### src/rtl/fifo_status.sv
// fifo_status: single-clock show-ahead FIFO with level, almost-full/empty
// thresholds and sticky overflow/underflow flags.
//
// Handshake: a push is accepted on a rising edge when push && (!full || pop);
// a pop is accepted when pop && !empty. There is no back-pressure stall: a
// push that is not accepted is dropped and recorded in overflow, and a pop that
// is not accepted is ignored and recorded in underflow. read_data always shows
// the head word, and pop acknowledges that word.
module fifo_status #(
  parameter int WIDTH    = 8,
  parameter int DEPTH    = 16,
  parameter int AF_LEVEL = DEPTH - 2,
  parameter int AE_LEVEL = 2
) (
  input  logic                     clk,
  input  logic                     rst,
  input  logic                     push,
  input  logic                     pop,
  input  logic [WIDTH-1:0]         write_data,
  input  logic                     flush,
  input  logic                     clear_err,
  output logic [WIDTH-1:0]         read_data,
  output logic                     empty,
  output logic                     full,
  output logic                     almost_full,
  output logic                     almost_empty,
  output logic [$clog2(DEPTH):0]   level,
  output logic                     overflow,
  output logic                     underflow
);

  localparam int AW = $clog2(DEPTH);
  localparam int LW = AW + 1;

  logic [WIDTH-1:0] r_mem [DEPTH];
  logic [AW:0]      r_wr_ptr;
  logic [AW:0]      r_rd_ptr;
  logic [LW-1:0]    r_level;
  logic             r_overflow;
  logic             r_underflow;

  logic             w_full;
  logic             w_empty;
  logic             w_push_acc;
  logic             w_pop_acc;
  logic             w_ovf_set;
  logic             w_unf_set;
  logic             w_clear_all;

  // Pointer compare: same index with differing wrap bit means full.
  assign w_empty     = (r_wr_ptr == r_rd_ptr);
  assign w_full      = (r_wr_ptr[AW] != r_rd_ptr[AW]) &&
                       (r_wr_ptr[AW-1:0] == r_rd_ptr[AW-1:0]);

  // A pop frees a slot in the same edge, so a full FIFO still takes a push
  // when it is paired with a pop.
  assign w_push_acc  = push && (!w_full || pop);
  assign w_pop_acc   = pop && !w_empty;
  assign w_ovf_set   = push && w_full && !pop;
  assign w_unf_set   = pop && w_empty;
  assign w_clear_all = rst || flush;

  // Storage write; never reset, and suppressed by rst/flush so a discarded
  // push cannot leave a stale word behind.
  always_ff @(posedge clk) begin
    if (w_push_acc && !w_clear_all) begin
      r_mem[r_wr_ptr[AW-1:0]] <= write_data;
    end
  end

  // Pointer and level tracking; rst and flush both return to the empty state.
  always_ff @(posedge clk) begin
    if (w_clear_all) begin
      r_wr_ptr <= '0;
      r_rd_ptr <= '0;
      r_level  <= '0;
    end else begin
      if (w_push_acc) r_wr_ptr <= r_wr_ptr + 1'b1;
      if (w_pop_acc)  r_rd_ptr <= r_rd_ptr + 1'b1;
      case ({w_push_acc, w_pop_acc})
        2'b10:   r_level <= r_level + 1'b1;
        2'b01:   r_level <= r_level - 1'b1;
        default: r_level <= r_level;
      endcase
    end
  end

  // Sticky error flags; a new event wins over clear_err in the same cycle.
  always_ff @(posedge clk) begin
    if (w_clear_all) begin
      r_overflow  <= 1'b0;
      r_underflow <= 1'b0;
    end else begin
      if (w_ovf_set)      r_overflow <= 1'b1;
      else if (clear_err) r_overflow <= 1'b0;
      if (w_unf_set)      r_underflow <= 1'b1;
      else if (clear_err) r_underflow <= 1'b0;
    end
  end

  assign read_data    = r_mem[r_rd_ptr[AW-1:0]];
  assign empty        = w_empty;
  assign full         = w_full;
  assign level        = r_level;
  assign almost_full  = (r_level >= LW'(AF_LEVEL));
  assign almost_empty = (r_level <= LW'(AE_LEVEL));
  assign overflow     = r_overflow;
  assign underflow    = r_underflow;

endmodule
### config.mk
export PLATFORM = asap7
export DESIGN_NAME = fifo_status
export DESIGN_NICKNAME = d
export VERILOG_FILES = /design/src/rtl/fifo_status.sv
export SDC_FILE = /design/constraint.sdc
export NUM_CORES = 1
export LEC_CHECK = 0
export BUFFER_PORTS_ARGS = -buffer_cell BUFx4_ASAP7_75t_R
export CAP_MARGIN = 20
export CORE_ASPECT_RATIO = 1.4
export CORE_UTILIZATION = 55
export CORNER = BC
export DETAILED_ROUTE_END_ITERATION = 10
export PLACE_DENSITY = 0.71
export REMOVE_ABC_BUFFERS = 1
export SLEW_MARGIN = 25
export SYNTH_ARGS = -nofsm -noshare
export SYNTH_HDL_FRONTEND = slang
export SYNTH_SLANG_ARGS = --single-unit
### constraint.sdc
# times in ps, capacitances in fF
create_clock -name clk -period 820 [get_ports clk]
set_input_delay 123 -clock clk [delete_from_list [all_inputs] [get_ports clk]]
set_output_delay 123 -clock clk [all_outputs]
set_load 5 [all_outputs]
* Word level (Yosys, flattened, before mapping) *
Memories as Yosys holds them, arrays and structs flattened. A register that Yosys moved wholly into a read port is not among the register bits.
Index checks and enable logic that the tools add are counted.

cells by class
  mux-type cells = 8
  equality and inequality tests = 5
  $add $sub $neg = 4
  reduce and logical (&&, ||, !) cells = 16
  $lt $le $gt $ge = 2

operators with widths
  operator                                                            count
  adder 5 x 1 -> 5 bit (second input constant)                        3
  one-hot mux 5 bit (2 select lines)                                  1
  two-way mux 4 bit                                                   2
  logical AND 1 bit                                                   7
  nonzero test 2 bit                                                  3
  equality test 5 bit                                                 1
  greater-or-equal comparator 5 x 4 -> 1 bit (second input constant)  1
  <= comparator 5 x 2 -> 1 bit (second input constant)                1
  two-way mux 1 bit                                                   5
  subtractor 5 x 1 -> 5 bit (second input constant)                   1
  equality test 4 bit                                                 1
  zero test 1 bit                                                     4
  equality test 2 x 1 -> 1 bit (second input constant)                1
  equality test 2 bit (second input constant)                         1
  logical OR 1 bit                                                    2
  != test 1 bit                                                       1

word-level totals
  register bits = 17
  RAM bits = 128
  output and inout bits = 19
  memories kept = 1
  input port bits = 14
  logic and storage cells = 41

memories
  name   depth  width  read ports  clocked after memory_dff  wr ports  RTL line  RTL
  r_mem  16     8      1           1                         1         35        logic [WIDTH-1:0] r_mem [DEPTH];

* Logic depth before layout (Yosys ltp) *
Gate-level depths: netlist (run 1).

  depth after elaboration = 8
  depth in mapped cells = 12

* Worst setup path before layout (run 1) *
OpenSTA, ideal clock, no wires.

  kind = input-to-reg
  start point = input push
  end point = register r_level[3] (netlist: level[3])
  stages = 11
  buffers on the path = 1
  setup slack = 481.3 ps
  arrival = 324.0 ps
  setup time = 14.6 ps
  cell sequence = INVx1 BUFx2 AND2x2 NAND2x1 INVx2 FAx1 INVx1 FAx1 NOR2x1 AO221x1 OAI21x1

between the ends
  cells in the longest elaborated chain, start to end = 3
  elaborated cells between the ends (all ways) = 5
  those cells by class = eq/ne: 2; mux: 1; reduce/logical: 2

ends and longest elaborated chain
  what                                                                             RTL line  RTL
  start: declaration                                                               17        input logic push,
  logical AND 1 bit (*)                                                            57        assign w_push_acc = push && (!w_full || pop);
  equality test 2 x 1 -> 1 bit / equality test 2 bit (equally long branches)       80        case ({w_push_acc, w_pop_acc})
  one-hot mux 5 bit (2 select lines) / nonzero test 2 bit (equally long branches)  n/a
  end signal: assignment                                                           81        2'b10: r_level <= r_level + 1'b1;
  end signal: assignment                                                           82        2'b01: r_level <= r_level - 1'b1;
  end signal: assignment                                                           83        default: r_level <= r_level;
  end: declaration                                                                 38        logic [LW-1:0] r_level;

Every way passes the cells marked *; elsewhere a longest branch is shown, timed or not.
A chain may end at the register's enable or synchronous reset.

==> impl_results.md, run 1 <==
* Initial DRT Pass Iterations at 4
* R2r worst-path depth at 10
* Most numerous cell in the Yosys netlist: NAND2x1
* DR WL M4 at 156 um
* Initial Utilization at 0.560
* Buffers on Ports at 32
* Slew Limit Fails at 0
* Iter 0 DRT Violations at 160
* Slew margin rel. at 0.474
* First-pass GRT wire length at 3350 um
* Endpoints failing setup at 0
* Chip Height at 18.7 um
* Largest area contributor in the netlist: DFFHQNx1
* CTS H-tree depth at 4
* CP required at 697 ps
* # diodes at 0
* Synth top area share at 0.397
* Hold Buf Count CTS at 0
* Post-synthesis sequential area ratio at 0.397
* Hold WC Path Type: register to register
* Rows at 61
* Final period util at 0.623
* Worst-skew pair later-pin latency at 63 ps
* Multi-input logic area at 56.1 um2
* Synth top cells by count: NAND2x1, DFFHQNx1, OA21x2
* Final wirelength at 2110 um
* Syn avg cell area at 0.126 um2
* CP max FO at 60
* Max Cap Violations at 0
* Clk_skew at 4.15 ps
* Setup TNS Final at 0 ps
* Wire length on M3 at 1130 um
* Vias per inst at 7.27
* Reg-to-reg setup timing slack at 471 ps
* Area growth syn-to-layout at 7.00%
* Die area at 260 um2
* Cells after synthesis at 868
* Tot GR Track Use at 0.102
* M2 Wirelength at 792 um
* Peak VDD IR at 2.10 mV
* Vias at 7159
* Register bit total from synthesis at 149
* CTS tree: done
* Asr flop ratio synth at 0
* Worst-margin pin slew at 168 ps
* Wirelength per Cell at 2.15 um
* Final GP Congestion at 0.554
* Power per standard cell area at 6200 mW/mm2
* CP startpoint kind: register
* Post-CTS Setup Repair Bufs at 0
* Leakage dissipation at 82.0 nW
* Crit path time final at 511 ps
* Post-route ant nets at 0
* Die width at 13.9 um
* Clock root cell: BUFx4
* Dominant cells by area after synthesis: DFFHQNx1, NAND2x1, OA21x2
* Status: completed
* DR DRC count at 0
* Fmax at 1960 MHz
* Reg-to-reg endpoint: level[3]$_SDFFE_PP0P_
* Fin. Hold Viols at 0
* Number of global-route vias before repair at 6643
* Post-synth top flop: DFFHQNx1
* Synth cell types at 36
* Clock Path Buffers at 2
* Core Region at 196 um2
* Last element of the critical path: read_data[2]
* IO Pins at 33
* Number of buffers created by CTS at 17
* Largest net degree at the start of global routing at 61
* Filler cells at 1017
* PostCTS Resize Cnt at 0
* Clk slew on worst S/H paths at 12 ps
* Clock sinks at 149
* Detail Placement HPWL at 1450 um
* Setup WS pre-CTS at 395 ps
* Gr ovfl total at 0
* RSZ-0062 raised after global routing: false
* Kind of critical path: register to primary output
* Setup WS post-layout at 309 ps
* CP Data Arrival Time at 388 ps
* Fin nets at 866
* Cell area after synthesis at 110 um2
* Synth warn at 1
* Area occupied by registers at 43.5 um2
* Share of cells above drive strength 1 at 0.343
* Crit end category: primary output
* R2R Path Start: r_wr_ptr[2]$_SDFFE_PP0P_
* Max layer used: M5
## state kept, by name (all words and copies together), names as in the netlist, named ones only
register / count
r_rd_ptr: 5
overflow: 1
r_wr_ptr: 5
underflow: 1
r_mem: 128
level: 5
## cell families after synthesis
family | synth area share
adders and majority gates | 0.00373
buffers and inverters | 0.0910
DFF | 0.397
and+or+nand+nor | 0.237
xor gates and xnor gates | 0.0240
AOI/OAI and AO/OA | 0.248
## layout make-up
type / instances / area share
multi-input cells: 565 / 0.479
flip-flops and latches: 149 / 0.371
clock buffers: 25 / 0.0514
inverters: 83 / 0.0315
well taps: 122 / 0.0304
repair buffers: 34 / 0.0294
clock inverters: 7 / 0.00784
## worst min-delay path by stage
stage                           start                endpoint  cells past startpoint
3_5_place_dp   r_mem[14][1]$_DFFE_PP_  r_mem[14][1]$_DFFE_PP_                      2
3_3_place_gp    r_mem[9][7]$_DFFE_PP_   r_mem[9][7]$_DFFE_PP_                      2
6_report       r_mem[14][1]$_DFFE_PP_  r_mem[14][1]$_DFFE_PP_                      2
4_1_cts        r_mem[14][1]$_DFFE_PP_  r_mem[14][1]$_DFFE_PP_                      2
5_1_grt        r_mem[14][3]$_DFFE_PP_  r_mem[14][3]$_DFFE_PP_                      2
2_1_floorplan  r_mem[14][0]$_DFFE_PP_  r_mem[14][0]$_DFFE_PP_                      2
## cells in the final DEF (no fill, tap or decap), types with 2 or more instances in the layout
cell | Yosys | final
BUFx24 | 0 | 5
AND4x1 | 2 | 2
INVx3 | 0 | 2
NAND3x1 | 2 | 2
BUFx3 | 8 | 2
OR3x1 | 32 | 32
DFFHQNx1 | 149 | 148
AO21x1 | 53 | 53
BUFx4 | 1 | 33
OR2x2 | 12 | 12
XNOR2x2 | 9 | 9
AND2x2 | 16 | 16
AOI211x1 | 3 | 3
XOR2x1 | 4 | 4
NOR2x1 | 6 | 6
OA21x2 | 123 | 123
AND3x1 | 31 | 31
NAND2x1 | 176 | 176
BUFx4f | 1 | 2
INVx1 | 81 | 81
AO211x2 | 3 | 3
XOR2x2 | 3 | 3
OR4x1 | 7 | 7
OR5x1 | 5 | 5
OAI21x1 | 10 | 10
FAx1 | 2 | 2
BUFx10 | 0 | 16
OA211x2 | 60 | 60
INVx6 | 0 | 3
## power by group
| group | internal [mW] | total (mW) | switching, mW |
|---|---|---|---|
| clock | 0.217 | 0.337 | 0.121 |
| combinational | 0.0466 | 0.0848 | 0.0381 |
| sequential | 0.293 | 0.304 | 0.0115 |
## metrics by stage
step	hold WS (ps)	util	instances	cell area (um2)	power [mW]
floorplan	43.6	-	797	103	0.377
global placement	44.6	0.564	953	110	0.397
detailed placement	44.4	0.564	953	110	0.398
CTS	45.0	0.599	985	117	0.728
global route	45.5	0.599	985	117	0.740
finish	45.1	0.599	985	117	0.726
## per-layer routing
layer  track usage  vias to the layer above
M1               -                     2846
M2           0.221                     3940
M3           0.226                      342
M4          0.0254                       31
M5          0.0224                        0
M6               0                        0
M7               0                        -
## critical path, stage by stage, from the launching register on
cell,delay [ps]
DFFHQNx2,89
BUFx3,56
OA211x2,66
OR3x1,22
AND3x1,13
AO21x1,16
BUFx4,22
No activity file was read; power rests on OpenSTA's default activity.
==> run 2: changes to the inputs <==
--- a/config.mk
+++ b/config.mk
@@ -5,13 +5,14 @@
 export SDC_FILE = /design/constraint.sdc
 export NUM_CORES = 1
 export LEC_CHECK = 0
+export ABC_AREA = 1
 export BUFFER_PORTS_ARGS = -buffer_cell BUFx4_ASAP7_75t_R
 export CAP_MARGIN = 20
 export CORE_ASPECT_RATIO = 1.4
 export CORE_UTILIZATION = 55
 export CORNER = BC
 export DETAILED_ROUTE_END_ITERATION = 10
-export PLACE_DENSITY = 0.71
+export PLACE_DENSITY = 0.74
 export REMOVE_ABC_BUFFERS = 1
 export SLEW_MARGIN = 25
 export SYNTH_ARGS = -nofsm -noshare
==> constraint.sdc (replaced) <==
# times in ps, capacitances in fF
create_clock -name clk -period 460 [get_ports clk]
set_input_delay 69 -clock clk [delete_from_list [all_inputs] [get_ports clk]]
set_output_delay 69 -clock clk [all_outputs]
set_load 5 [all_outputs]
==> run 2 against run 1 <==
Compared with the run above: critical path type unchanged; critical path depth rose by 2; largest power group unchanged; routed wire length grew 10%; clock skew down 0.099 ps; first-iteration DRC count down 36%; total power up 61%; utilization rose by 0.65 points; count of clock-buffer cells in the layout is 2 higher; register-to-register slack worse by 360 ps.
==> impl_results.md, run 2 <==
* Crit end category: primary output
* Die area at 275 um2
* Clk_skew at 4.05 ps
* Chip Height at 19.2 um
* Post-route ant nets at 0
* Vias at 7792
* Kind of critical path: register to primary output
* CP required at 391 ps
* Iter 0 DRT Violations at 103
* Initial DRT Pass Iterations at 4
* Hold Path Origin: clear_err
* Fmax at 2780 MHz
* Post-CTS Setup Repair Bufs at 0
* Hold Buf Count CTS at 0
* Gr ovfl total at 0
* CP Data Arrival Time at 291 ps
* Final GP Congestion at 0.552
* Leakage dissipation at 81.0 nW
* RSZ-0062 raised after global routing: false
* Most common cell after layout, fill and taps aside: OAI21x1
* Tot Pwr at 1.17 mW
* Vias per inst at 7.17
* R2R Path Start: r_wr_ptr[3]$_SDFFE_PP0P_
* Initial Utilization at 0.560
* Most numerous cell in the Yosys netlist: OAI21x1
* Area growth syn-to-layout at 8.11%
* Endpoints failing setup at 0
* Number of global-route vias before repair at 7215
* Clock Path Buffers at 2
* Slew Limit Fails at 0
* Syn avg cell area at 0.124 um2
* Detail Placement HPWL at 1550 um
* Largest net degree at the start of global routing at 73
* # diodes at 0
* Max Cap Violations at 0
* Share of cells above drive strength 1 at 0.146
* Largest area contributor in the netlist: DFFHQNx1
* Fin. Hold Viols at 0
* Core Region at 209 um2
* Synth top area share at 0.372
* Most frequent cells in the layout: OAI21x1, INVx1, DFFHQNx1
* CP startpoint kind: register
* Number of buffers created by CTS at 17
* DR DRC count at 0
* Reg-to-reg endpoint: level[3]$_SDFFE_PP0P_
* Crit path time final at 360 ps
* Fin nets at 965
* Cells after synthesis at 943
* Register bit total from synthesis at 149
* Synth warn at 1
* Synth cell types at 29
* Asr flop ratio synth at 0
* CTS H-tree depth at 4
* Rows at 63
* Slew margin rel. at 0.489
* IO Pins at 33
* Largest register FFs at 128
* Peak VDD IR at 4.21 mV
* Final core occ at 0.606
* Hold Path Sink: overflow$_SDFFE_PP0P_
* Wirelength per Cell at 2.14 um
* Post-synthesis sequential area ratio at 0.372
* Buffers on Ports at 32
* Final wirelength at 2330 um
* Worst-skew pair later-pin latency at 63 ps
* Status: completed
* Power per standard cell area at 9260 mW/mm2
* First-pass GRT wire length at 3670 um
* CP max FO at 22
* Tot GR Track Use at 0.106
* Hold WC Path Type: input pin to register
* Synth top cells by count: OAI21x1, INVx1, DFFHQNx1
* Hold Path Stages at 3
* Worst-margin pin slew at 163 ps
* Clk slew on worst S/H paths at 12 ps
* Clock root cell: BUFx4
* Clock sinks at 149
* R2r worst-path depth at 14
* CTS tree: done
* Final period util at 0.783
* Post-synth top flop: DFFHQNx1
* PostCTS Resize Cnt at 0
* Dominant cells by area after synthesis: DFFHQNx1, OAI21x1, AO21x1
* Reg-to-reg setup timing slack at 115 ps
* Cell area after synthesis at 117 um2
* Die width at 14.3 um
-- run 2: cell count changes after synthesis, moves of 12 or more --
cell | before | now
INVx1 | 81 | 169
OAI21x1 | 10 | 262
AO21x1 | 53 | 125
OR2x2 | 12 | 0
OR3x1 | 32 | 0
OA21x2 | 123 | 22
AND3x1 | 31 | 11
OA211x2 | 60 | 1
NAND2x1 | 176 | 37
NOR2x1 | 6 | 35
NAND2x2 | 0 | 14
-- run 2: worst max path at each step --
stage,start,to,cells past startpoint
after global routing,register,read_data[4],8
after global placement,r_wr_ptr[3]$_SDFFE_PP0P_,level[3]$_SDFFE_PP0P_,14
after floorplan,register,read_data[1],6
after CTS,register,read_data[4],8
final,register,read_data[4],8
after detailed placement,r_wr_ptr[3]$_SDFFE_PP0P_,level[3]$_SDFFE_PP0P_,14
-- run 2: cells by family after synthesis --
group / after synthesis / share of synthesized area
and+or+nand+nor: 113 / 0.0994
xor gates and xnor gates: 11 / 0.0156
adders and majority gates: 2 / 0.00350
AOI/OAI and AO/OA: 436 / 0.405
buffers and inverters: 232 / 0.105
DFF: 149 / 0.372
-- run 2: metal layers --
metal / track usage / vias up / wire, um
M5: 0.0225 / 0 / 35
M3: 0.244 / 347 / 1280
M1: - / 3083 / -
M7: 0 / - / 0
M4: 0.0197 / 35 / 169
M2: 0.223 / 4327 / 839
M6: 0 / 0 / 0
-- run 2: power breakdown --
part / switching, mW / total (mW) / internal, mW
registers: 0.00863 / 0.522 / 0.513
clock network: 0.192 / 0.524 / 0.332
logic: 0.0738 / 0.123 / 0.0492
total: 0.274 / 1.17 / 0.894
-- run 2: area by class of cell --
cell class              instances  area, um2
inverters                     172       7.61
multi-input cells             562       61.1
clock inverters                 4      0.292
well taps                     126       3.67
repair buffers                 47       4.69
flip-flops and latches        149       43.5
clock buffers                  27       5.44
fillers                      1090       82.2
-- run 2: worst max-delay path, cell delays in order, from the launching register on --
cell	delay, ps
DFFHQNx1	40
INVx1	37
BUFx6f	32
AO21x1	21
AO21x1	16
AO21x1	17
NAND2x1	12
AO22x1	19
BUFx4	22
-- run 2: stage by stage --
step / cells / setup WS [ps] / TNS (ps) / hold WS (ps) / area [um2]
after floorplan: 883 / -71.0 / -531 / 40.7 / 112
after global placement: 1056 / 120 / 0 / 41.4 / 121
after detailed placement: 1056 / 113 / 0 / 41.8 / 121
after CTS: 1087 / 102 / 0 / 30.5 / 126
after global routing: 1087 / 88.6 / 0 / 28.5 / 126
final: 1087 / 99.9 / 0 / 31.9 / 126
==> run 3: changes to the inputs <==
--- a/config.mk
+++ b/config.mk
@@ -12,7 +12,7 @@
 export CORE_UTILIZATION = 55
 export CORNER = BC
 export DETAILED_ROUTE_END_ITERATION = 10
-export PLACE_DENSITY = 0.74
+export PLACE_DENSITY = 0.71
 export REMOVE_ABC_BUFFERS = 1
 export SLEW_MARGIN = 25
 export SYNTH_ARGS = -nofsm -noshare
==> constraint.sdc (replaced) <==
# times in ps, capacitances in fF
create_clock -name clk -period 380 [get_ports clk]
set_input_delay 57 -clock clk [delete_from_list [all_inputs] [get_ports clk]]
set_output_delay 57 -clock clk [all_outputs]
set_load 5 [all_outputs]
==> run 3 against run 2 <==
Compared with the run above: utilization up 0.070 points; largest cell class unchanged; count of clock-buffer cells in the layout is 4 lower; sequential power rose by 21%; sequential share of layout area about the same; routed wire length is 3.5% higher.
==> impl_results.md, run 3 (synthesis gave the netlist of run 2 again) <==
* Fmax at 2850 MHz
* Area occupied by registers at 43.5 um2
* # diodes at 0
* Worst-skew pair later-pin latency at 64 ps
* Iter 0 DRT Violations at 138
* Slew Limit Fails at 0
* Number of global-route vias before repair at 7245
* Most common cell after layout, fill and taps aside: OAI21x1
* Post-route ant nets at 0
* CTS tree: done
* Multi-input logic area at 61.1 um2
* Status: completed
* CP required at 323 ps
* Post-CTS Setup Repair Bufs at 0
* Clock Path Buffers at 2
* Chip Height at 19.2 um
* Cell Chain, Critical Path: INVx1, BUFx3, AO21x1, AO21x1, NAND2x1, OA21x2, AO22x1, BUFx4
* Largest register FFs at 128
* DP Area at 121 um2
* Final Non-Filler Cells at 1089
* Crit path time final at 351 ps
* Largest net degree at the start of global routing at 73
* Filler cells at 1166
* Delay of the slowest critical-path stage at 43 ps
* Rows at 63
* Clk_skew at 5.11 ps
* Wirelength per Cell at 2.21 um
* Tot GR Track Use at 0.110
* Vias at 7931
* Area growth syn-to-layout at 8.24%
* Crit end category: primary output
* Vias per inst at 7.28
* Final period util at 0.923
* Initial Utilization at 0.560
* Hold Buf Count CTS at 0
* Fin. Hold Viols at 0
* Max Cap Violations at 0
* Detail Placement HPWL at 1550 um
* Share of cells above drive strength 1 at 0.147
* Hold WC Path Type: input pin to register
* CTS H-tree depth at 4
* CP Data Arrival Time at 294 ps
* PostCTS Resize Cnt at 0
* Sequential power share at 0.450
* Final GP Congestion at 0.538
* P_int at 1.06 mW
* Clock sinks at 149
* Clock root cell: BUFx4
* P_sw at 347 uW
* Clk slew on worst S/H paths at 13 ps
* Sw frac at 0.247
* DR DRC count at 0
* CP max FO at 52
* Number of buffers created by CTS at 17
* Post-route cell area at 126 um2
* Most frequent cells in the layout: OAI21x1, INVx1, DFFHQNx1
* IO Pins at 33
* Gr ovfl total at 0
* CP most frequent cell: AO21x1
* First-pass GRT wire length at 3770 um
* Setup WS pre-CTS at 66.8 ps
* Final wirelength at 2410 um
* Tot Pwr at 1.40 mW
* CP max stage cell: DFFHQNx2
* Initial DRT Pass Iterations at 4
* Power per standard cell area at 11100 mW/mm2
* Die area at 275 um2
* Endpoints failing setup at 0
* Setup TNS Final at 0 ps
* Die width at 14.3 um
* Fin nets at 966
* Core Region at 209 um2
* Kind of critical path: register to primary output
* Buffers on Ports at 32
* CP startpoint kind: register
* Slew margin rel. at 0.482
* Power share of the clock group at 0.444
* Reg-to-reg setup timing slack at 69 ps
* Peak VDD IR at 5.11 mV
* RSZ-0062 raised after global routing: false
* Combinational power share at 0.106
* Leakage dissipation at 81.5 nW
* DP Cell Count at 1057
* Setup WS post-layout at 29.3 ps
* Worst-margin pin slew at 166 ps
-- run 3: final cells by class --
cell class | count | area share
timing repair buffer | 48 | 0.0392
clock buffer | 23 | 0.0388
tap | 126 | 0.0291
inverter | 172 | 0.0602
sequential | 149 | 0.344
clock inverter | 9 | 0.00565
multi-input combinational | 562 | 0.483
-- run 3: power groups by stage --
stage	registers, mW	logic (mW)	clock network [mW]
2_1_floorplan	0.651	0.116	0
3_3_place_gp	0.650	0.149	0
3_5_place_dp	0.650	0.149	0
4_1_cts	0.632	0.150	0.627
5_1_grt	0.632	0.156	0.646
6_report	0.631	0.149	0.624
-- run 3: critical path, delay by kind of cell (launching register included) --
kind | cells | cell delay (ps)
compound gates | 4 | 85
buf+inv | 3 | 65
flops | 1 | 43
simple gates | 1 | 9
-- run 3: stage by stage --
stage	util	hold slack [ps]
global route	0.606	15.5
global placement	0.579	41.3
CTS	0.606	18.6
finish	0.606	18.1
detailed placement	0.579	41.6
floorplan	-	40.7
-- run 3: path summary, 6_finish.rpt --
| kind | end | depth (start not counted) | startpoint |
|---|---|---|---|
| max | read_data[6] | 8 | register |
| max reg2reg | level[3]$_SDFFE_PP0P_ | 14 | r_wr_ptr[3]$_SDFFE_PP0P_ |
| min | overflow$_SDFFE_PP0P_ | 3 | clear_err |
| min reg2reg | r_mem[6][0]$_DFFE_PP_ | 3 | r_mem[6][0]$_DFFE_PP_ |
-- run 3: metal layers --
metal,share of wire,vias up,wire length [um],global-route usage
M3,0.55,333,1330,0.253
M2,0.37,4471,887,0.229
M6,0,0,0,0
M4,0.067,40,160,0.0247
M5,0.012,0,30,0.0207
M7,0,-,0,0
M1,-,3087,-,-
